This run uses the ASAP7 PDK with modified .lib files. The gates' delay, capacitance and power values were changed, so the results differ from those of the original ASAP7. The other PDK files (.lef, .gds, wire RC) are unchanged.

**config.mk**
```make
export PLATFORM = asap7
export DESIGN_NAME = cordic_arbiter
export DESIGN_NICKNAME = d
export VERILOG_FILES = /design/src/rtl/cordic_arbiter.sv
export SDC_FILE = /design/constraint.sdc
export NUM_CORES = 1
export LEC_CHECK = 0
export BUFFER_PORTS_ARGS = -buffer_cell BUFx2_ASAP7_75t_R
export CAP_MARGIN = 5
export CELL_PAD_IN_SITES_DETAIL_PLACEMENT = 2
export CELL_PAD_IN_SITES_GLOBAL_PLACEMENT = 2
export CORE_MARGIN = 3
export CORE_UTILIZATION = 32
export CORNER = TC
export CTS_BUF_LIST = BUFx16f_ASAP7_75t_R
export DETAILED_ROUTE_END_ITERATION = 8
export PLACE_DENSITY = 0.88
export SETUP_SLACK_MARGIN = 2.0
export SKIP_LAST_GASP = 1
export SYNTH_ARGS = -nofsm -noshare
export SYNTH_HDL_FRONTEND = slang
export SYNTH_SLANG_ARGS = --single-unit
export TC_NLDM_LIB_FILES = /design/modified/asap7sc7p5t_AO_RVT_TT_nldm_211120.lib /design/modified/asap7sc7p5t_INVBUF_RVT_TT_nldm_220122.lib /design/modified/asap7sc7p5t_OA_RVT_TT_nldm_211120.lib /design/modified/asap7sc7p5t_SIMPLE_RVT_TT_nldm_211120.lib /design/modified/asap7sc7p5t_SEQ_RVT_TT_nldm_220123.lib
```
**constraint.sdc**
```tcl
# times in ps, capacitances in fF
create_clock -name clk -period 330 [get_ports clk]
set_input_delay 33 -clock clk [delete_from_list [all_inputs] [get_ports clk]]
set_output_delay 33 -clock clk [all_outputs]
set_load 5 [all_outputs]
```
**src/rtl/cordic_arbiter.sv**
```systemverilog
// cordic_arbiter
// Shares one CORDIC_MAIN hyperbolic/exponential core among N_REQ requesters.
// A requester is granted, its angle is driven to the core for CORE_LAT
// cycles, the core's COSH/SINH/EXP are captured and returned, tagged with
// the requester ID, on a valid/ready response channel.
//
// Build option:
//   CORDIC_ARB_PRIO_EN  - requester 0 gets strict priority over the others,
//                         which remain round-robin among themselves.
//                         Undefined (default): pure round-robin.
//
// Reset: rst is asynchronous and active-low.

module cordic_arbiter #(
    parameter int N_REQ    = 4,
    parameter int ID_W     = 2,
    parameter int DATA_W   = 32,
    parameter int CORE_LAT = 16
) (
    input  logic                    clk,
    input  logic                    rst,
    input  logic [N_REQ-1:0]        req_valid,
    output logic [N_REQ-1:0]        req_ready,
    input  logic [N_REQ*DATA_W-1:0] req_angle,
    output logic [DATA_W-1:0]       core_angle,
    input  logic [DATA_W-1:0]       core_cosh,
    input  logic [DATA_W-1:0]       core_sinh,
    input  logic [DATA_W-1:0]       core_exp,
    output logic                    rsp_valid,
    input  logic                    rsp_ready,
    output logic [ID_W-1:0]         rsp_id,
    output logic [DATA_W-1:0]       rsp_cosh,
    output logic [DATA_W-1:0]       rsp_sinh,
    output logic [DATA_W-1:0]       rsp_exp,
    output logic                    busy
);

    // Counter must hold CORE_LAT-1; one spare bit keeps CORE_LAT=1 legal.
    localparam int CNT_W = $clog2(CORE_LAT) + 1;
    // Candidate index needs one extra bit so ptr+k can exceed N_REQ-1
    // before the single wrap-around subtraction.
    localparam int CW = ID_W + 1;
    localparam logic [CW-1:0]    N_REQ_W   = CW'(N_REQ);
    localparam logic [ID_W-1:0]  PTR_RST   = ID_W'(N_REQ - 1);
    localparam logic [CNT_W-1:0] CNT_LOAD  = CNT_W'(CORE_LAT - 1);

    typedef enum logic [1:0] {
        ST_IDLE = 2'd0,
        ST_WAIT = 2'd1,
        ST_RESP = 2'd2
    } state_e;

    state_e              state_q, state_d;
    logic [CNT_W-1:0]    cnt_q, cnt_d;
    logic [ID_W-1:0]     ptr_q, ptr_d;
    logic [DATA_W-1:0]   core_angle_q, core_angle_d;
    logic                rsp_valid_q, rsp_valid_d;
    logic [ID_W-1:0]     rsp_id_q, rsp_id_d;
    logic [DATA_W-1:0]   rsp_cosh_q, rsp_cosh_d;
    logic [DATA_W-1:0]   rsp_sinh_q, rsp_sinh_d;
    logic [DATA_W-1:0]   rsp_exp_q, rsp_exp_d;
    logic                busy_q, busy_d;

    logic                grant_found_s;
    logic [ID_W-1:0]     grant_idx_s;
    logic [CW-1:0]       cand_s;
    logic [N_REQ-1:0]    grant_onehot_s;
    logic [DATA_W-1:0]   grant_angle_s;
    logic [N_REQ-1:0]    req_ready_s;

    // Arbitration: first asserted request searching ptr+1, ptr+2, ... mod N_REQ
    always_comb begin
        grant_found_s = 1'b0;
        grant_idx_s   = '0;
        cand_s        = '0;
        for (int k = 1; k <= N_REQ; k++) begin
            cand_s = {1'b0, ptr_q} + CW'(k);
            if (cand_s >= N_REQ_W) begin
                cand_s = cand_s - N_REQ_W;
            end else begin
                cand_s = cand_s;
            end
            if (!grant_found_s && req_valid[cand_s[ID_W-1:0]]) begin
                grant_found_s = 1'b1;
                grant_idx_s   = cand_s[ID_W-1:0];
            end else begin
                grant_found_s = grant_found_s;
            end
        end
`ifdef CORDIC_ARB_PRIO_EN
        // Requester 0 overrides the rotating search whenever it is asking.
        if (req_valid[0]) begin
            grant_found_s = 1'b1;
            grant_idx_s   = '0;
        end else begin
            grant_idx_s   = grant_idx_s;
        end
`endif
    end

    // Decode the grant index into a one-hot vector and select its angle
    always_comb begin
        grant_onehot_s = '0;
        grant_angle_s  = '0;
        for (int i = 0; i < N_REQ; i++) begin
            if (grant_idx_s == ID_W'(i)) begin
                grant_onehot_s[i] = 1'b1;
                grant_angle_s     = req_angle[i*DATA_W +: DATA_W];
            end else begin
                grant_onehot_s[i] = 1'b0;
            end
        end
    end

    // FSM next-state and datapath update
    always_comb begin
        state_d      = state_q;
        cnt_d        = cnt_q;
        ptr_d        = ptr_q;
        core_angle_d = core_angle_q;
        rsp_valid_d  = rsp_valid_q;
        rsp_id_d     = rsp_id_q;
        rsp_cosh_d   = rsp_cosh_q;
        rsp_sinh_d   = rsp_sinh_q;
        rsp_exp_d    = rsp_exp_q;
        req_ready_s  = '0;

        case (state_q)
            ST_IDLE: begin
                if (grant_found_s) begin
                    req_ready_s  = grant_onehot_s;
                    core_angle_d = grant_angle_s;
                    rsp_id_d     = grant_idx_s;
                    cnt_d        = CNT_LOAD;
                    state_d      = ST_WAIT;
`ifdef CORDIC_ARB_PRIO_EN
                    // Priority grants to requester 0 leave the rotation alone.
                    if (grant_idx_s != '0) begin
                        ptr_d = grant_idx_s;
                    end else begin
                        ptr_d = ptr_q;
                    end
`else
                    ptr_d = grant_idx_s;
`endif
                end else begin
                    state_d = ST_IDLE;
                end
            end
            ST_WAIT: begin
                if (cnt_q != '0) begin
                    cnt_d = cnt_q - CNT_W'(1);
                end else begin
                    rsp_cosh_d  = core_cosh;
                    rsp_sinh_d  = core_sinh;
                    rsp_exp_d   = core_exp;
                    rsp_valid_d = 1'b1;
                    state_d     = ST_RESP;
                end
            end
            ST_RESP: begin
                if (rsp_ready) begin
                    rsp_valid_d = 1'b0;
                    state_d     = ST_IDLE;
                end else begin
                    state_d = ST_RESP;
                end
            end
            default: begin
                // Unreachable encoding: recover to a quiet idle.
                rsp_valid_d = 1'b0;
                state_d     = ST_IDLE;
            end
        endcase

        busy_d = (state_d != ST_IDLE);
    end

    // State and datapath registers, asynchronously cleared
    always_ff @(posedge clk or negedge rst) begin
        if (!rst) begin
            state_q      <= ST_IDLE;
            cnt_q        <= '0;
            ptr_q        <= PTR_RST;
            core_angle_q <= '0;
            rsp_valid_q  <= 1'b0;
            rsp_id_q     <= '0;
            rsp_cosh_q   <= '0;
            rsp_sinh_q   <= '0;
            rsp_exp_q    <= '0;
            busy_q       <= 1'b0;
        end else begin
            state_q      <= state_d;
            cnt_q        <= cnt_d;
            ptr_q        <= ptr_d;
            core_angle_q <= core_angle_d;
            rsp_valid_q  <= rsp_valid_d;
            rsp_id_q     <= rsp_id_d;
            rsp_cosh_q   <= rsp_cosh_d;
            rsp_sinh_q   <= rsp_sinh_d;
            rsp_exp_q    <= rsp_exp_d;
            busy_q       <= busy_d;
        end
    end

    // The accept strobe is combinational so a request is taken in the
    // same IDLE cycle the grant is decided.
    assign req_ready  = req_ready_s;
    assign core_angle = core_angle_q;
    assign rsp_valid  = rsp_valid_q;
    assign rsp_id     = rsp_id_q;
    assign rsp_cosh   = rsp_cosh_q;
    assign rsp_sinh   = rsp_sinh_q;
    assign rsp_exp    = rsp_exp_q;
    assign busy       = busy_q;

endmodule

```
**asap7_excerpts/config.mk**
```make
# Some lines of asap7/config.mk
# The design's config.mk overrides what is set with ?=.
export DONT_USE_CELLS          = *x1p*_ASAP7* *xp*_ASAP7*
export DONT_USE_CELLS          += SDF* ICG*
export IO_PLACER_H             ?= M4
export IO_PLACER_V             ?= M5
export MIN_ROUTING_LAYER       ?= M2
export MIN_CLK_ROUTING_LAYER   ?= M4
export MAX_ROUTING_LAYER       ?= M7
```
**asap7_excerpts/tech.lef**
```lef
# Some lines of asap7/lef/asap7_tech_1x_201209.lef
LAYER M2
  TYPE ROUTING ;
  DIRECTION HORIZONTAL ;
  WIDTH 0.018 ;
  PITCH 0.045 0.036 ;
END M2
LAYER M3
  TYPE ROUTING ;
  DIRECTION VERTICAL ;
  PITCH 0.036 ;
  WIDTH 0.018 ;
END M3
LAYER M4
  TYPE ROUTING ;
  DIRECTION HORIZONTAL ;
  PITCH 0.048 ;
  WIDTH 0.024 ;
END M4
LAYER M5
  TYPE ROUTING ;
  DIRECTION VERTICAL ;
  PITCH 0.048 ;
  WIDTH 0.024 ;
END M5
LAYER M6
  TYPE ROUTING ;
  DIRECTION HORIZONTAL ;
  PITCH 0.064 ;
  WIDTH 0.032 ;
END M6
LAYER M7
  TYPE ROUTING ;
  DIRECTION VERTICAL ;
  PITCH 0.064 ;
  WIDTH 0.032 ;
  TYPE ROUTING ;
  DIRECTION VERTICAL ;
END M7
# Some lines of asap7/lef/asap7sc7p5t_28_R_1x_220121a.lef
SITE asap7sc7p5t
  CLASS CORE ;
  SIZE 0.054 BY 0.270 ;
END asap7sc7p5t
```
**asap7_excerpts/setRC.tcl**
```tcl
# Some lines of asap7/setRC.tcl
# kohm/um and fF/um, for estimates until the routed wires are extracted.
set_layer_rc -layer M2 -resistance 4.62311E-02 -capacitance 1.84542E-01
set_layer_rc -layer M3 -resistance 3.63251E-02 -capacitance 1.53955E-01
set_layer_rc -layer M4 -resistance 2.03083E-02 -capacitance 1.89434E-01
set_layer_rc -layer M5 -resistance 1.93005E-02 -capacitance 1.71593E-01
set_layer_rc -layer M6 -resistance 1.18619E-02 -capacitance 1.76146E-01
set_layer_rc -layer M7 -resistance 1.25311E-02 -capacitance 1.47030E-01
set_wire_rc -signal -resistance 3.23151E-02 -capacitance 1.73323E-01
set_wire_rc -clock -resistance 5.13971E-02 -capacitance 1.44549E-01
```
**asap7_excerpts/modified/cells.lib**
```liberty
/* Modified .lib (not the original ASAP7 values) */
/* Excerpt of the modified library that the flow read. It holds, for a selection of cell families,
   the type with the most instances after synthesis of the first run. It also covers part of the
   worst setup path after layout of the first run. Some of that path's arcs have their delay table,
   with only the index points near the path's slews and loads. Where several tables fit an arc's
   edges, the slowest sets its delay; tables that set no delay on this path are left out. The other
   tables are samples, cut to their first index points. Units and nominal conditions, the same in
   each file, are given once. Other cells, attributes and tables are omitted. */
/* /design/modified/asap7sc7p5t_AO_RVT_TT_nldm_211120.lib (modified) */
library (asap7sc7p5t_AO_RVT_TT_nldm_211120) {
  delay_model : table_lookup;
  capacitive_load_unit (1,ff);
  leakage_power_unit : "1pW";
  time_unit : "1ps";
  voltage_unit : "1V";
  input_threshold_pct_fall : 50;
  input_threshold_pct_rise : 50;
  nom_voltage : 0.7;
  output_threshold_pct_fall : 50;
  output_threshold_pct_rise : 50;
  slew_lower_threshold_pct_fall : 10;
  slew_lower_threshold_pct_rise : 10;
  slew_upper_threshold_pct_fall : 90;
  slew_upper_threshold_pct_rise : 90;
  lu_table_template (delay_template_7x7_x1) {
    variable_1 : input_net_transition;
    variable_2 : total_output_net_capacitance;
  }
  power_lut_template (power_template_7x7_x1) {
    variable_1 : input_transition_time;
    variable_2 : total_output_net_capacitance;
  }
  cell (AO21x1_ASAP7_75t_R) {
    area : 0.08748;
    leakage_power () {
      value : 92.2131;
    }
    pin (Y) {
      direction : output;
      function : "(A1 * A2) + (B)";
      timing () {
        related_pin : "A1";
        timing_sense : positive_unate;
        timing_type : combinational;
        cell_rise (delay_template_7x7_x1) {
          index_1 ("5, 10, 20");
          index_2 ("0.72, 1.44, 2.88");
          values ( \
            "10.7702, 12.8842, 16.7254", \
            "11.4859, 13.5988, 17.4365", \
            "12.8004, 14.9156, 18.7611" \
          );
        }
      }
      internal_power () {
        related_pin : "B";
        when : "(!A1 * !A2)";
        rise_power (power_template_7x7_x1) {
          index_1 ("5, 10");
          index_2 ("0.72, 1.44, 2.88");
          values ( \
            "0.0515467, 0.0536143, 0.055307", \
            "0.0494251, 0.0513759, 0.0531308" \
          );
        }
      }
    }
    pin (A1) {
      direction : input;
      capacitance : 0.617188;
      rise_capacitance : 0.617188;
      fall_capacitance : 0.607702;
    }
    pin (A2) {
      direction : input;
      capacitance : 0.632722;
      rise_capacitance : 0.632722;
      fall_capacitance : 0.632267;
    }
    pin (B) {
      direction : input;
      capacitance : 0.633518;
      rise_capacitance : 0.626606;
      fall_capacitance : 0.633518;
    }
  }
}
/* /design/modified/asap7sc7p5t_INVBUF_RVT_TT_nldm_220122.lib (modified) */
library (asap7sc7p5t_INVBUF_RVT_TT_nldm_211120) {
  lu_table_template (delay_template_7x7_x1) {
    variable_1 : input_net_transition;
    variable_2 : total_output_net_capacitance;
  }
  cell (BUFx2_ASAP7_75t_R) {
    area : 0.0729;
    leakage_power () {
      value : 66.8487;
    }
    pin (Y) {
      direction : output;
      function : "A";
      timing () {
        related_pin : "A";
        timing_sense : positive_unate;
        timing_type : combinational;
        cell_rise (delay_template_7x7_x1) {
          index_1 ("10, 20");
          index_2 ("5.76, 11.52, 23.04");
          values ( \
            "20.1504, 28.3208, 44.5299", \
            "22.3899, 30.5583, 46.801" \
          );
        }
      }
    }
    pin (A) {
      direction : input;
      capacitance : 0.65182;
      rise_capacitance : 0.65182;
      fall_capacitance : 0.651761;
    }
  }
  cell (BUFx3_ASAP7_75t_R) {
    area : 0.08748;
    pin (Y) {
      direction : output;
      function : "A";
      timing () {
        related_pin : "A";
        timing_sense : positive_unate;
        timing_type : combinational;
        cell_rise (delay_template_7x7_x1) {
          index_1 ("10, 20");
          index_2 ("5.76, 11.52");
          values ( \
            "16.8425, 22.4407", \
            "19.1423, 24.6805" \
          );
        }
      }
    }
    pin (A) {
      direction : input;
      capacitance : 0.7681;
      rise_capacitance : 0.7681;
      fall_capacitance : 0.768071;
    }
  }
  cell (INVx1_ASAP7_75t_R) {
    area : 0.04374;
    leakage_power () {
      value : 30.6953;
    }
    pin (Y) {
      direction : output;
      function : "!A";
      timing () {
        related_pin : "A";
        timing_sense : negative_unate;
        timing_type : combinational;
        cell_rise (delay_template_7x7_x1) {
          index_1 ("5, 10, 20");
          index_2 ("0.72, 1.44, 2.88");
          values ( \
            "4.48965, 6.39681, 10.1241", \
            "5.65458, 7.55034, 11.2534", \
            "7.53558, 9.92459, 13.757" \
          );
        }
      }
    }
    pin (A) {
      direction : input;
      capacitance : 0.663323;
      rise_capacitance : 0.663323;
      fall_capacitance : 0.663022;
    }
  }
}
/* /design/modified/asap7sc7p5t_OA_RVT_TT_nldm_211120.lib (modified) */
library (asap7sc7p5t_OA_RVT_TT_nldm_211120) {
  lu_table_template (delay_template_7x7_x1) {
    variable_1 : input_net_transition;
    variable_2 : total_output_net_capacitance;
  }
  cell (OA211x2_ASAP7_75t_R) {
    area : 0.11664;
    pin (Y) {
      direction : output;
      function : "(A1 * B * C) + (A2 * B * C)";
      timing () {
        related_pin : "C";
        timing_sense : positive_unate;
        timing_type : combinational;
        when : "(A1 * A2 * B)";
        cell_fall (delay_template_7x7_x1) {
          index_1 ("20, 40, 80");
          index_2 ("1.44, 2.88");
          values ( \
            "39.5778, 43.4074", \
            "46.7876, 50.6116", \
            "60.2458, 64.1321" \
          );
        }
      }
    }
    pin (A1) {
      direction : input;
      capacitance : 0.541782;
      rise_capacitance : 0.536267;
      fall_capacitance : 0.541782;
    }
    pin (A2) {
      direction : input;
      capacitance : 0.573768;
      rise_capacitance : 0.573483;
      fall_capacitance : 0.573768;
    }
    pin (B) {
      direction : input;
      capacitance : 0.437131;
      rise_capacitance : 0.437131;
      fall_capacitance : 0.430179;
    }
    pin (C) {
      direction : input;
      capacitance : 0.448944;
      rise_capacitance : 0.448944;
      fall_capacitance : 0.4394;
    }
  }
  cell (OA22x2_ASAP7_75t_R) {
    area : 0.1458;
    leakage_power () {
      value : 78.2415;
    }
    pin (Y) {
      direction : output;
      function : "(A1 * B1) + (A1 * B2) + (A2 * B1) + (A2 * B2)";
    }
    pin (A1) {
      direction : input;
      capacitance : 0.607431;
      rise_capacitance : 0.60004;
      fall_capacitance : 0.607431;
    }
    pin (A2) {
      direction : input;
      capacitance : 0.650308;
      rise_capacitance : 0.650308;
      fall_capacitance : 0.649657;
    }
    pin (B1) {
      direction : input;
      capacitance : 0.555169;
      rise_capacitance : 0.55508;
      fall_capacitance : 0.555169;
    }
    pin (B2) {
      direction : input;
      capacitance : 0.615671;
      rise_capacitance : 0.615671;
      fall_capacitance : 0.608126;
    }
  }
  cell (OAI21x1_ASAP7_75t_R) {
    area : 0.11664;
    pin (Y) {
      direction : output;
      function : "(!A1 * !A2) + (!B)";
      timing () {
        related_pin : "A2";
        timing_sense : negative_unate;
        timing_type : combinational;
        cell_rise (delay_template_7x7_x1) {
          index_1 ("10, 20");
          index_2 ("0.72, 1.44");
          values ( \
            "10.9894, 13.6628", \
            "13.3088, 16.1762" \
          );
        }
      }
    }
    pin (A1) {
      direction : input;
      capacitance : 1.23476;
      rise_capacitance : 1.23476;
      fall_capacitance : 1.21773;
    }
    pin (A2) {
      direction : input;
      capacitance : 1.05727;
      rise_capacitance : 1.05727;
      fall_capacitance : 1.05719;
    }
    pin (B) {
      direction : input;
      capacitance : 1.38827;
      rise_capacitance : 1.38589;
      fall_capacitance : 1.38827;
    }
  }
}
/* /design/modified/asap7sc7p5t_SIMPLE_RVT_TT_nldm_211120.lib (modified) */
library (asap7sc7p5t_SIMPLE_RVT_TT_nldm_211120) {
  lu_table_template (delay_template_7x7_x1) {
    variable_1 : input_net_transition;
    variable_2 : total_output_net_capacitance;
  }
  power_lut_template (power_template_7x7_x1) {
    variable_1 : input_transition_time;
    variable_2 : total_output_net_capacitance;
  }
  cell (AND2x2_ASAP7_75t_R) {
    area : 0.08748;
    leakage_power () {
      value : 68.9016;
    }
    pin (Y) {
      direction : output;
      function : "(A * B)";
      timing () {
        related_pin : "A";
        timing_sense : positive_unate;
        timing_type : combinational;
        cell_rise (delay_template_7x7_x1) {
          index_1 ("20, 40");
          index_2 ("5.76, 11.52");
          values ( \
            "27.7799, 37.6453", \
            "31.1294, 41.025" \
          );
        }
      }
      internal_power () {
        related_pin : "B";
        rise_power (power_template_7x7_x1) {
          index_1 ("5, 10, 20");
          index_2 ("1.44, 2.88");
          values ( \
            "0.150583, 0.157401", \
            "0.147675, 0.154417", \
            "0.142436, 0.146349" \
          );
        }
      }
    }
    pin (A) {
      direction : input;
      capacitance : 0.546158;
      rise_capacitance : 0.546158;
      fall_capacitance : 0.531216;
    }
    pin (B) {
      direction : input;
      capacitance : 0.594744;
      rise_capacitance : 0.594408;
      fall_capacitance : 0.594744;
    }
  }
  cell (NAND2x1_ASAP7_75t_R) {
    area : 0.08748;
    leakage_power () {
      value : 57.4784;
    }
    pin (Y) {
      direction : output;
      function : "(!A) + (!B)";
      timing () {
        related_pin : "A";
        timing_sense : negative_unate;
        timing_type : combinational;
        cell_rise (delay_template_7x7_x1) {
          index_1 ("5, 10, 20");
          index_2 ("0.72, 1.44");
          values ( \
            "7.57528, 9.73915", \
            "8.82752, 11.0624", \
            "11.498, 13.6908" \
          );
        }
      }
    }
    pin (A) {
      direction : input;
      capacitance : 0.980281;
      rise_capacitance : 0.980281;
      fall_capacitance : 0.944431;
    }
    pin (B) {
      direction : input;
      capacitance : 0.980428;
      rise_capacitance : 0.978955;
      fall_capacitance : 0.980428;
    }
  }
  cell (NOR2x1_ASAP7_75t_R) {
    area : 0.08748;
    leakage_power () {
      value : 52.5202;
    }
    pin (Y) {
      direction : output;
      function : "(!A * !B)";
      timing () {
        related_pin : "A";
        timing_sense : negative_unate;
        timing_type : combinational;
        cell_rise (delay_template_7x7_x1) {
          index_1 ("5, 10, 20");
          index_2 ("0.72, 1.44, 2.88");
          values ( \
            "6.36236, 8.28569, 12.0747", \
            "7.39311, 9.33163, 13.1403", \
            "9.02966, 11.1867, 15.0158" \
          );
        }
      }
    }
    pin (A) {
      direction : input;
      capacitance : 1.1015;
      rise_capacitance : 1.06012;
      fall_capacitance : 1.1015;
    }
    pin (B) {
      direction : input;
      capacitance : 1.1189;
      rise_capacitance : 1.1189;
      fall_capacitance : 1.11618;
    }
  }
  cell (OR2x2_ASAP7_75t_R) {
    area : 0.08748;
    leakage_power () {
      value : 93.1153;
    }
    pin (Y) {
      direction : output;
      function : "(A) + (B)";
      timing () {
        related_pin : "A";
        timing_sense : positive_unate;
        timing_type : combinational;
        cell_rise (delay_template_7x7_x1) {
          index_1 ("5, 10");
          index_2 ("1.44, 2.88, 5.76");
          values ( \
            "14.7652, 17.4575, 22.2737", \
            "16.173, 18.8781, 23.6965" \
          );
        }
      }
    }
    pin (A) {
      direction : input;
      capacitance : 0.506717;
      rise_capacitance : 0.495458;
      fall_capacitance : 0.506717;
    }
    pin (B) {
      direction : input;
      capacitance : 0.520764;
      rise_capacitance : 0.520764;
      fall_capacitance : 0.519559;
    }
  }
  cell (TIEHIx1_ASAP7_75t_R) {
    area : 0.04374;
    leakage_power () {
      value : 0.622551;
    }
    pin (H) {
      direction : output;
      function : "1";
    }
  }
  cell (XOR2x2_ASAP7_75t_R) {
    area : 0.16038;
    leakage_power () {
      value : 95.718;
    }
    pin (Y) {
      direction : output;
      function : "(A * !B) + (!A * B)";
      timing () {
        related_pin : "A";
        timing_sense : positive_unate;
        timing_type : combinational;
        when : "!B";
        cell_rise (delay_template_7x7_x1) {
          index_1 ("5, 10");
          index_2 ("1.44, 2.88");
          values ( \
            "11.6466, 13.6219", \
            "12.2566, 14.2304" \
          );
        }
      }
    }
    pin (A) {
      direction : input;
      capacitance : 1.18788;
      rise_capacitance : 1.0825;
      fall_capacitance : 1.18788;
    }
    pin (B) {
      direction : input;
      capacitance : 1.25392;
      rise_capacitance : 1.25392;
      fall_capacitance : 1.24399;
    }
  }
}
/* /design/modified/asap7sc7p5t_SEQ_RVT_TT_nldm_220123.lib (modified) */
library (asap7sc7p5t_SEQ_RVT_TT_nldm_220123) {
  lu_table_template (delay_template_7x7) {
    variable_1 : input_net_transition;
    variable_2 : total_output_net_capacitance;
  }
  power_lut_template (passive_power_template_7x1) {
    variable_1 : input_transition_time;
  }
  cell (DFFASRHQNx1_ASAP7_75t_R) {
    area : 0.37908;
    leakage_power () {
      value : 230.844;
    }
    pin (QN) {
      direction : output;
      function : "IQN";
      timing () {
        related_pin : "CLK";
        timing_sense : non_unate;
        timing_type : rising_edge;
        cell_fall (delay_template_7x7) {
          index_1 ("5, 10, 20");
          index_2 ("2.88, 5.76, 11.52");
          values ( \
            "39.6575, 47.5807, 60.3334", \
            "40.6778, 48.601, 61.3565", \
            "42.6607, 50.5852, 63.3418" \
          );
        }
      }
    }
    pin (CLK) {
      direction : input;
      capacitance : 0.490673;
      rise_capacitance : 0.490673;
      fall_capacitance : 0.488762;
      internal_power () {
        when : "(!D * !RESETN * !SETN * !QN)";
        rise_power (passive_power_template_7x1) {
          index_1 ("5, 10");
          values ( \
            "0.237642, 0.235056" \
          );
        }
      }
    }
    pin (D) {
      direction : input;
      capacitance : 0.59538;
      rise_capacitance : 0.59538;
      fall_capacitance : 0.59228;
    }
    pin (RESETN) {
      direction : input;
      capacitance : 0.784177;
      rise_capacitance : 0.784177;
      fall_capacitance : 0.781563;
    }
    pin (SETN) {
      direction : input;
      capacitance : 1.14422;
      rise_capacitance : 1.14187;
      fall_capacitance : 1.14422;
    }
    ff (IQN,IQNN) {
      clear : "!SETN";
      clocked_on : "CLK";
      next_state : "!D";
      preset : "!RESETN";
    }
  }
}
```
(results with the modified .lib)
# The excerpt's cells in the synthesized netlist of the first run
[synth_cell_usage]
columns = ["lib_cell", "count", "total_area_um2"]
rows = [
  ["DFFASRHQNx1", 141, 53.450],
  ["INVx1", 141, 6.167],
  ["AND2x2", 98, 8.573],
  ["AO21x1", 98, 8.573],
  ["BUFx2", 42, 3.062],
  ["OR2x2", 37, 3.237],
  ["OA22x2", 32, 4.666],
  ["NAND2x1", 7, 0.612],
  ["OAI21x1", 4, 0.467],
  ["BUFx3", 3, 0.262],
  ["NOR2x1", 3, 0.262],
  ["XOR2x2", 1, 0.160],
  ["OA211x2", 1, 0.117],
  ["TIEHIx1", 1, 0.044],
  ["types not in the excerpt (14)", 130, 14.143],
  ["all cells", 739, 103.795],
]

# Worst setup path after layout of the first run, arc by arc
# With extracted wires. A load is pins plus wire; the timer also models wire resistance, so a delay can differ from the table's value at that load.
[layout_launch]
kind = "flip-flop to output port"
launch_clock_arrival_ps = 45.2
[layout_arcs]
columns = ["lib_cell", "pins", "edge_in_out", "wire_delay_in_ps", "input_slew_ps", "fanout", "output_load_fF", "cell_delay_ps", "out_arrival_ps"]
rows = [
  ["DFFASRHQNx1", "CLK->QN", "rise->fall", 0.0, 9.9, 5, 5.41, 47.3, 92.5],
  ["OA211x2", "C->Y", "fall->fall", 0.6, 33.5, 2, 1.94, 45.7, 138.9],
  ["OAI21x1", "A2->Y", "fall->rise", 0.1, 16.3, 1, 0.89, 13.1, 152.1],
  ["BUFx3", "A->Y", "rise->rise", 0.1, 18.0, 12, 9.00, 21.3, 173.5],
  ["AND2x2", "A->Y", "rise->rise", 0.7, 22.9, 12, 10.43, 34.4, 208.6],
  ["AND3x1", "C->Y", "rise->rise", 0.3, 46.9, 1, 0.92, 25.8, 234.7],
  ["BUFx2", "A->Y", "rise->rise", 0.1, 12.9, 1, 5.98, 20.5, 255.3],
]
[layout_capture]
t_arrival_ps = 256.4
required_time_ps = 297.0
path_slack_ps = 40.6

(results with the modified .lib)
==> results.md, run 1 <==
* Area grow syn2layout at 41.12%
* Switching share of total power at 0.5102
* Syn Inst Count at 739
* Largest net degree at the start of global routing at 51
* Share of cells above drive strength 1 at 0.4731
* Max VDD drop at 6797 uV
* Post-route worst hold slack at 7.437 ps
* Number of port buffers at 366
* Netlist cell types at 28
* Via count at 9165
* First-pass GRT wire length at 6091 microns
* Element type at the critical path start: flop
* Tot Pwr at 2.781 mW
* WL final at 4312 microns
* Commonest cells after routing, fill and taps aside: BUFx2 (365), INVx1 (143), DFFASRHQNx1 (141), TIEHIx1 (141)
* Total Die Area at 576.4 sq um
* Worst-margin pin slew at 140.1 ps
* Max_slew headroom at 0.5621
* Final core utilization at 0.4641
* Fmax at 3456 MHz
* Final hold vios at 0
* Total gr overflow at 0
* CTS max path bufs at 2
* Post-Layout Cell Count at 1377
* Pwr/cell area at 18990 nW/um^2
* Commonest non-fill, non-tap cell in the layout: BUFx2
* Worst path arrival time at 256 ps
* # rows at 65
* Via density at 6.656
* Post-route clock skew at 5.778 ps
* Run status: completed
* CP required at 297 ps
* Worst setup margin at 40.62 ps
* DR iter-0 viols at 216
* DP HPWL at 3512 microns
* Lkg Pwr at 65.20 nW
* Cell internal pwr at 1.362 mW
* Sequential share of power at 0.306
* Post-cts resize count at 0
* Fin nets at 1465
* CTS buffer count at 17
* Final worst-path cycle share at 0.8769
* Seq/Total Area, Yosys at 0.5150
* RSZ-0062 raised after global routing: false
* Clk sinks at 141
* CP Max Fanout at 12
* Slew Limit Fails at 0
* Die W at 24.01 microns
* Placed cells at 1345
* Post-CTS Repair Setup Buffers at 0
* WL/cell at 3.131 microns
* TNS Setup at 0 ps
* CTS tree: built
* Clock Power Share at 0.183
* Post-Place Worst Slack at 87.21 ps
* Number of global-route vias before repair at 9066
* Clk root buf: BUFx16f
* Hold Path Class: primary input to flop
* Setup violations, final at 0
* Clock transition at path regs at 11 ps
* Slowest cell delay on critical path at 47 ps
* CTS Hold Bufs at 0
* ANT cells at 0
* Post-route ant nets at 0
* Final min period at 289.4 ps
* # Max-Cap Violations at 0
* Mapped Area at 103.8 sq um
* Remaining DRCs at 0
* Critical path capture point type: primary output
* Net Sw Power at 1.419 mW
* Initial Utilization at 0.3289
* Placed Area at 138.3 sq um
* Initial DRT Pass Iterations at 4
* Clk Latency, worst-skew pair at 46 ps
* RePlAce Congestion at 0.5755
* Syn avg cell area at 0.1405 sq um
* Yosys Warn Count at 1
* Fin area at 146.5 sq um
* Comb power frac at 0.511
* Critical-path cell list: OA211x2, OAI21x1, BUFx3, AND2x2, AND3x1, BUFx2
* DIE HEIGHT at 24.01 microns
* Critical path class: flop to primary output
* GRT Resource Usage Total at 0.08796
* # IOs at 367
* H-tree depth at 4
* Core ar. at 315.6 sq um
* Slowest CP cell: DFFASRHQNx1
* Post-synthesis register bit count at 141
per-layer routing:
metal	vias up	global-route usage	wire (microns)
M1	3252	-	-
M2	4897	0.1384	1234
M3	667	0.1600	1820
M4	347	0.05468	529
M5	2	0.08673	728
M6	0	0	0
M7	-	0	0
Yosys cell counts:
library cell | count | area (sq um)
DFFASRHQNx1 | 141 | 53.45
INVx1 | 141 | 6.167
AND2x2 | 98 | 8.573
AO21x1 | 98 | 8.573
AND3x1 | 73 | 6.386
BUFx2 | 42 | 3.062
OR2x2 | 37 | 3.237
AO221x1 | 32 | 4.666
OA22x2 | 32 | 4.666
NAND2x1 | 7 | 0.6124
AOI21x1 | 4 | 0.4666
BUFx6f | 4 | 0.5832
OA21x2 | 4 | 0.4082
OAI21x1 | 4 | 0.4666
OR3x1 | 4 | 0.3499
BUFx3 | 3 | 0.2624
NOR2x1 | 3 | 0.2624
AND2x4 | 2 | 0.2916
AND4x1 | 1 | 0.1021
AND5x1 | 1 | 0.1166
AO32x1 | 1 | 0.1166
AOI211x1 | 1 | 0.1750
AOI221x1 | 1 | 0.2041
NOR3x1 | 1 | 0.1604
OA211x2 | 1 | 0.1166
OR5x1 | 1 | 0.1166
TIEHIx1 | 1 | 0.04374
XOR2x2 | 1 | 0.1604
cell type report:
cell class | count | area (sq um)
well taps | 130 | 3.791
clock buffers | 19 | 6.094
inverters | 141 | 6.167
clock inverters | 13 | 2.041
tie cells | 141 | 6.167
flip-flops and latches | 141 | 53.45
fillers | 2135 | 169.1
repair buffers | 385 | 28.53
multi-input cells | 407 | 40.23
sequential cells by signal, summed over array words and instances (netlist names):
signal and cells:
busy 1, cnt_q 5, core_angle 32, ptr_q 2, rsp_cosh 32, rsp_exp 32
rsp_id 2, rsp_sinh 32, rsp_valid 1, state_q 2
power groups by stage:
stage / Combinational (mW) / Sequential (mW) / Clock (mW)
CTS: 1.45 / 0.854 / 0.516
detailed placement: 1.44 / 0.859 / 0
global route: 1.51 / 0.863 / 0.532
floorplan: 1.06 / 0.842 / 0
global placement: 1.42 / 0.851 / 0
finish: 1.42 / 0.851 / 0.509
logic make-up (layout without fill, tap and decap cells):
family                 after synthesis  after routing  share of synthesized area
AO/OA/AOI/OAI                      178            178                     0.1913
flip-flops                         141            141                     0.5150
AND/OR/NAND/NOR                    228            228                     0.1947
buffers and inverters              190            558                    0.09706
XOR/XNOR                             1              1                   0.001545
other                                1            141                  0.0004214
critical path, delay by kind of cell (launching register included):
kind	cells	cell delay, ps
compound gates	2	59
simple gates	2	60
buf+inv	2	42
flops	1	47
path summary, 6_finish.rpt:
check / from / end / slack (ps) / cells after the start
setup / recovery: ptr_q[1] / req_ready[3] / 41 / 6
hold / removal: rsp_ready / state_q[1] / 7 / 3
setup reg to reg: ptr_q[0] / core_angle[15] / 76 / 7
hold reg to reg: cnt_q[4] / cnt_q[4] / 33 / 1
max in group asynchronous: rst / rsp_exp[20] / 223 / 2
min in group asynchronous: rst / core_angle[23] / 11 / 1
Power figures use the tool's default switching activity.
==> inputs of run 2 (changes only) <==
--- a/config.mk
+++ b/config.mk
@@ -7,14 +7,14 @@
 export LEC_CHECK = 0
 export BUFFER_PORTS_ARGS = -buffer_cell BUFx2_ASAP7_75t_R
 export CAP_MARGIN = 5
-export CELL_PAD_IN_SITES_DETAIL_PLACEMENT = 2
+export CELL_PAD_IN_SITES_DETAIL_PLACEMENT = 1
 export CELL_PAD_IN_SITES_GLOBAL_PLACEMENT = 2
 export CORE_MARGIN = 3
 export CORE_UTILIZATION = 32
 export CORNER = TC
 export CTS_BUF_LIST = BUFx16f_ASAP7_75t_R
 export DETAILED_ROUTE_END_ITERATION = 8
-export PLACE_DENSITY = 0.88
+export PLACE_DENSITY = 0.95
 export SETUP_SLACK_MARGIN = 2.0
 export SKIP_LAST_GASP = 1
 export SYNTH_ARGS = -nofsm -noshare
(results with the modified .lib)
==> results.md, run 2 (synthesis gave the netlist of run 1 again) <==
* Commonest non-fill, non-tap cell in the layout: BUFx2
* Remaining DRCs at 0 (unchanged)
* Fmax at 3438 MHz (-0.52%)
* H-tree depth at 4 (unchanged)
* First-pass GRT wire length at 5702 microns (-6.4%)
* Via density at 6.608 (-0.72%)
* DR iter-0 viols at 205 (-5.1%)
* Worst setup path endpoint: req_ready[1]
* Worst path arrival time at 258 ps (+2 ps)
* Setup violations, final at 0 (unchanged)
* Via count at 9073 (-1.0%)
* Run status: completed
* DP HPWL at 3270 microns (-6.9%)
* Number of global-route vias before repair at 8846 (-2.4%)
* WL/cell at 2.929 microns (-6.5%)
* Total gr overflow at 0 (unchanged)
* R2R cell count at 5 (-2)
* Initial DRT Pass Iterations at 4 (unchanged)
* ANT cells at 0 (unchanged)
* WL final at 4022 microns (-6.7%)
* # rows at 65 (unchanged)
* Critical R2R Capture: rsp_cosh[25]
* # IOs at 367 (unchanged)
* Final core utilization at 0.4624 (-0.001710)
* Net Sw Power at 1.386 mW (-2.3%)
* CP Max Fanout at 22 (+10)
* Launch point of the critical path: ptr_q[1]
* Hold Path Class: primary input to async pin
* TNS Setup at 0 ps (unchanged)
* Switching share of total power at 0.5016 (-0.008634)
* Critical path capture point type: primary output
* Lkg Pwr at 65.27 nW (+0.11%)
* Final min period at 290.9 ps (+1.522 ps)
* Share of cells above drive strength 1 at 0.4714 (-0.001695)
* Clock transition at path regs at 10 ps (about the same)
* Cell internal pwr at 1.377 mW (+1.1%)
* Post-route ant nets at 0 (unchanged)
* Post-route worst hold slack at 3.239 ps (-4.198 ps)
* DIE HEIGHT at 24.01 microns (unchanged)
* Fin area at 145.9 sq um (-0.37%)
* Post-cts resize count at 0 (unchanged)
* Slew Limit Fails at 0 (unchanged)
* Critical path class: flop to primary output
* Sequential share of power at 0.307 (about the same)
* Core ar. at 315.6 sq um (unchanged)
* Largest net degree at the start of global routing at 93 (+82%)
* Clk sinks at 141 (unchanged)
* Fin nets at 1462 (-0.20%)
* CTS Hold Bufs at 0 (unchanged)
* Worst-margin pin slew at 193.1 ps (+52.95 ps)
* Clock Power Share at 0.184 (about the same)
* Clk root buf: BUFx16f
* Placed Area at 138.2 sq um (-0.11%)
* Die W at 24.01 microns (unchanged)
* Post-CTS Repair Setup Buffers at 0 (unchanged)
* GRT Resource Usage Total at 0.08178 (-0.006180)
* Area grow syn2layout at 40.60%
* # Max-Cap Violations at 0 (unchanged)
* RSZ-0062 raised after global routing: false
* Commonest cells after routing, fill and taps aside: BUFx2 (365), INVx1 (143), DFFASRHQNx1 (141), TIEHIx1 (141)
* Element type at the critical path start: flop
* RePlAce Congestion at 0.5879 (+2.2%)
* CTS max path bufs at 2 (unchanged)
* CTS buffer count at 17 (unchanged)
* Total Die Area at 576.4 sq um (unchanged)
* Final hold vios at 0 (unchanged)
* R2R Setup Slk at 78 ps (+2 ps)
* Pwr/cell area at 18940 nW/um^2 (-0.27%)
* Initial Utilization at 0.3289 (unchanged)
* Post-route clock skew at 5.866 ps (+0.08752 ps)
* Final worst-path cycle share at 0.8815 (+0.004613)
* Number of port buffers at 366 (unchanged)
* Comb power frac at 0.509 (-0.002)
* Clk Latency, worst-skew pair at 46 ps (about the same)
* Max VDD drop at 5283 uV (-22%)
* CTS tree: built
* Fillers at 2189 (+2.5%)
* Max_slew headroom at 0.3966 (-0.1655)
* Tot Pwr at 2.763 mW (-0.64%)
* Worst R2R Start: cnt_q[1]
* CP required at 297 ps (about the same)
==> run 2: worst max-delay path, stage by stage, from the launching register on <==
cell and delay, ps:
DFFASRHQNx1 46, OA211x2 45, OAI21x1 27, AND2x2 46, AND3x1 28, BUFx2 20
==> run 2: area by class of cell <==
cell class | instances | area, sq um | area share
tap | 130 | 3.791 | 0.02598
clock buffer | 21 | 6.736 | 0.04616
sequential | 141 | 53.45 | 0.3663
tie | 141 | 6.167 | 0.04226
timing repair buffer | 382 | 28.39 | 0.1945
inverter | 141 | 6.167 | 0.04226
multi-input combinational | 407 | 40.23 | 0.2757
clock inverter | 10 | 1.006 | 0.006894
==> run 2: per-layer routing <==
metal,track usage,up-vias,wire length [microns]
M1,-,3245,-
M2,0.1419,4826,1236
M3,0.1396,647,1626
M4,0.04175,355,422
M5,0.08714,0,736
M6,0,0,0
M7,0,-,0
==> run 2: worst min path at each step <==
stage | cells past startpoint | startpoint | endpoint
global placement | 1 | cnt_q[4] | cnt_q[4]
CTS | 3 | rsp_ready | state_q[1]
detailed placement | 1 | cnt_q[4] | cnt_q[4]
global route | 1 | rst | core_angle[24]
floorplan | 0 | rst | ptr_q[0]
finish | 1 | rst | core_angle[23]
==> run 2: per-stage QoR <==
| step | std cells | worst slack [ps] |
|---|---|---|
| 4_1_cts | 1373 | 35.32 |
| 5_1_grt | 1373 | 31.14 |
| 3_5_place_dp | 1342 | 82.64 |
| 2_1_floorplan | 879 | 103.4 |
| 3_3_place_gp | 1342 | 86.09 |
| 6_report | 1373 | 39.09 |
==> run 2: power groups by stage <==
stage | Clock [mW] | Sequential (mW) | Combinational (mW)
5_1_grt | 0.535 | 0.861 | 1.49
6_report | 0.509 | 0.849 | 1.41
4_1_cts | 0.519 | 0.851 | 1.43
2_1_floorplan | 0 | 0.842 | 1.06
3_5_place_dp | 0 | 0.857 | 1.42
3_3_place_gp | 0 | 0.850 | 1.41
==> inputs of run 3 (changes only) <==
--- a/config.mk
+++ b/config.mk
@@ -5,12 +5,13 @@
 export SDC_FILE = /design/constraint.sdc
 export NUM_CORES = 1
 export LEC_CHECK = 0
+export ABC_AREA = 1
 export BUFFER_PORTS_ARGS = -buffer_cell BUFx2_ASAP7_75t_R
 export CAP_MARGIN = 5
 export CELL_PAD_IN_SITES_DETAIL_PLACEMENT = 1
 export CELL_PAD_IN_SITES_GLOBAL_PLACEMENT = 2
 export CORE_MARGIN = 3
-export CORE_UTILIZATION = 32
+export CORE_UTILIZATION = 33
 export CORNER = TC
 export CTS_BUF_LIST = BUFx16f_ASAP7_75t_R
 export DETAILED_ROUTE_END_ITERATION = 8
(results with the modified .lib)
==> results.md, run 3 <==
* Run status: completed
* Number of port buffers at 366 (unchanged)
* Worst R2R Start: ptr_q[0]
* RePlAce Congestion at 0.5614 (-4.5%)
* Clock transition at path regs at 9 ps (about the same)
* WL final at 4412 microns (+9.7%)
* Post-route ant nets at 0 (unchanged)
* Placed Area at 156.6 sq um (+13%)
* Lkg Pwr at 70.67 nW (+8.3%)
* Largest cells by area after synthesis: DFFASRHQNx1 (44%), NOR2x1 (14%), NOR3x1 (9.2%)
* Via density at 5.975 (-9.6%)
* Core ar. at 362.3 sq um (+15%)
* Top cell type's share of synthesized area at 0.4377 (-0.07723)
* Via count at 9985 (+10%)
* Netlist cell types at 26 (-7.1%)
* Launch point of the critical path: ptr_q[0]
* Worst setup margin at 15.21 ps (-23.88 ps)
* Commonest cells in the synthesized netlist: INVx1 (244), NOR2x1 (193), DFFASRHQNx1 (141), AO21x1 (104), NOR3x1 (70)
* Post-synthesis register bit count at 141 (unchanged)
* DP HPWL at 3564 microns (+9.0%)
* Worst path arrival time at 282 ps (+24 ps)
* Remaining DRCs at 0 (unchanged)
* M2 wire length at 1455 microns (+18%)
* GRT Resource Usage Total at 0.08253 (+0.0007458)
* Clk sinks at 141 (unchanged)
* Area grow syn2layout at 38.79%
* Critical R2R Capture: core_angle[16]
* # Max-Cap Violations at 0 (unchanged)
* Die W at 25.24 microns (+5.1%)
* Seq/Total Area, Yosys at 0.4377 (-0.07723)
* Largest net degree at the start of global routing at 65 (-30%)
* Yosys Warn Count at 1 (unchanged)
* R2R cell count at 14 (+9)
* Syn avg cell area at 0.1299 sq um (-7.5%)
* Final hold vios at 0 (unchanged)
* Max VDD drop at 9190 uV (+74%)
* Setup violations, final at 0 (unchanged)
* Critical path capture point type: primary output
* WL/cell at 2.640 microns (-9.9%)
* # IOs at 367 (unchanged)
* Slew Limit Fails at 0 (unchanged)
* CTS buffer count at 17 (unchanged)
* Initial Utilization at 0.3370 (+0.008125)
* Fillers at 2570 (+17%)
* Clk Latency, worst-skew pair at 45 ps (about the same)
* R2R Setup Slk at 42 ps (-36 ps)
* Storage cell area at 53.45 sq um (unchanged)
* Pwr/cell area at 22260 nW/um^2 (+18%)
* H-tree depth at 4 (unchanged)
* Clk root buf: BUFx16f
* Total gr overflow at 0 (unchanged)
* M4 wire length at 982 microns (+130%)
* Fin nets at 1749 (+20%)
* Share of cells above drive strength 1 at 0.3436 (-0.1279)
* Total Die Area at 636.8 sq um (+10%)
* Synth Flop Type: DFFASRHQNx1
* Final worst-path cycle share at 0.9539 (+0.07237)
* Max_slew headroom at 0.5061 (+0.1095)
* # rows at 70 (+7.7%)
* Fin area at 169.5 sq um (+16%)
* ANT cells at 0 (unchanged)
* Asr flop ratio synth at 1.000 (unchanged)
* Final min period at 314.8 ps (+23.88 ps)
* Post-Place Worst Slack at 49.76 ps (-32.89 ps)
* CP Max Fanout at 13 (-41%)
* Post-route clock skew at 3.908 ps (-1.957 ps)
* First-pass GRT wire length at 6397 microns (+12%)
* Most common cell in the netlist: INVx1
* Routed wl M3 at 1731 microns (+6.5%)
* DIE HEIGHT at 25.24 microns (+5.1%)
* TNS Setup at 0 ps (unchanged)
* Mapped Area at 122.1 sq um (+18%)
* Critical path class: flop to primary output
* Commonest cells after routing, fill and taps aside: BUFx2 (438), INVx1 (246), NOR2x1 (192)
* Post-synth top area cell: DFFASRHQNx1
* Worst-margin pin slew at 158.1 ps (-35.03 ps)
* Element type at the critical path start: flop
* Area of the multi-input gates at 52.68 sq um (+31%)
* Fmax at 3177 MHz (-7.6%)
* Commonest non-fill, non-tap cell in the layout: BUFx2
* RSZ-0062 raised after global routing: false
* Number of global-route vias before repair at 9973 (+13%)
* CP required at 297 ps (about the same)
* CTS tree: built
* Initial DRT Pass Iterations at 4 (unchanged)
* Hold Path Class: primary input to async pin
* CTS max path bufs at 2 (unchanged)
* Syn Inst Count at 940 (+27%)
* DR iter-0 viols at 227 (+11%)
* Final core utilization at 0.4678 (+0.005351)
[run 3: cell types whose count changed in the layout (fill, tap and decap cells not counted), moves of 7 or more]
cell / change
OA21x2: +7
AO221x1: -32
NAND2x1: +16
AND2x2: -88
OA22x2: -32
BUFx3: +12
AOI21x1: +62
NOR3x1: +69
BUFx2: +73
INVx1: +103
NAND3x1: +13
NOR2x1: +189
OR2x2: -37
AND3x1: -69
[run 3: cell families after synthesis]
| kind of cell | Yosys count | synth area share |
|---|---|---|
| flip-flops | 141 | 0.4377 |
| buffers and inverters | 295 | 0.1310 |
| other | 1 | 0.0003582 |
| AND/OR/NAND/NOR | 318 | 0.2788 |
| XOR/XNOR | 2 | 0.002746 |
| AO/OA/AOI/OAI | 183 | 0.1494 |
[run 3: where the power goes]
group          switching (mW)  internal [mW]
sequential              0.163          0.743
clock                   0.269          0.221
combinational            1.84          0.533
[run 3: through the flow]
step,hold slack (ps),power [mW],cells
after global placement,39.04,3.253,1564
final,1.519,3.773,1671
after detailed placement,39.63,3.282,1564
after floorplan,17.27,2.870,1080
after CTS,0.02677,3.808,1671
after global routing,1.533,3.959,1671
[run 3: how the worst max path moves through the flow]
stage | end | slack (ps)
detailed placement | core_angle[31] | 50
finish | req_ready[0] | 15
global route | req_ready[3] | 4
CTS | req_ready[1] | 10
floorplan | req_ready[1] | 72
global placement | core_angle[31] | 53
[run 3: area by class of cell]
cell class / instances / share of cell area
flip-flops and latches: 141 / 0.3154
multi-input cells: 503 / 0.3108
repair buffers: 469 / 0.2068
inverters: 245 / 0.06332
tie cells: 141 / 0.03639
clock buffers: 19 / 0.03596
well taps: 140 / 0.02409
clock inverters: 13 / 0.007226
[run 3: worst max-delay path: stages (launching register included)]
cell and delay [ps]:
DFFASRHQNx1 45, BUFx3 28, NAND2x1 21, INVx1 10, NOR2x1 8, NAND2x1 8, NOR2x1 12, NAND2x1 11
NAND3x1 22, BUFx3 23, NOR2x2 8, AND2x2 16, BUFx2 19
[run 3: what timing repair did]
item / CTS / global route
endpoints found under the setup margin: 2 / 1
pin swaps: 1 / 0
setup buffers: 2 / 0
hold buffers: 73 / 0
hold endpoints to repair: 73 / 0
gates resized for setup: 0 / 1
[run 3: routing by layer]
metal  up-vias  part of all wire  global-route usage
M5           2             0.055             0.03093
M3         728              0.39              0.1391
M4         162              0.22             0.08417
M2        5270              0.33              0.1578
M6           0                 0                   0
M1        3823                 -                   -
M7           -                 0                   0
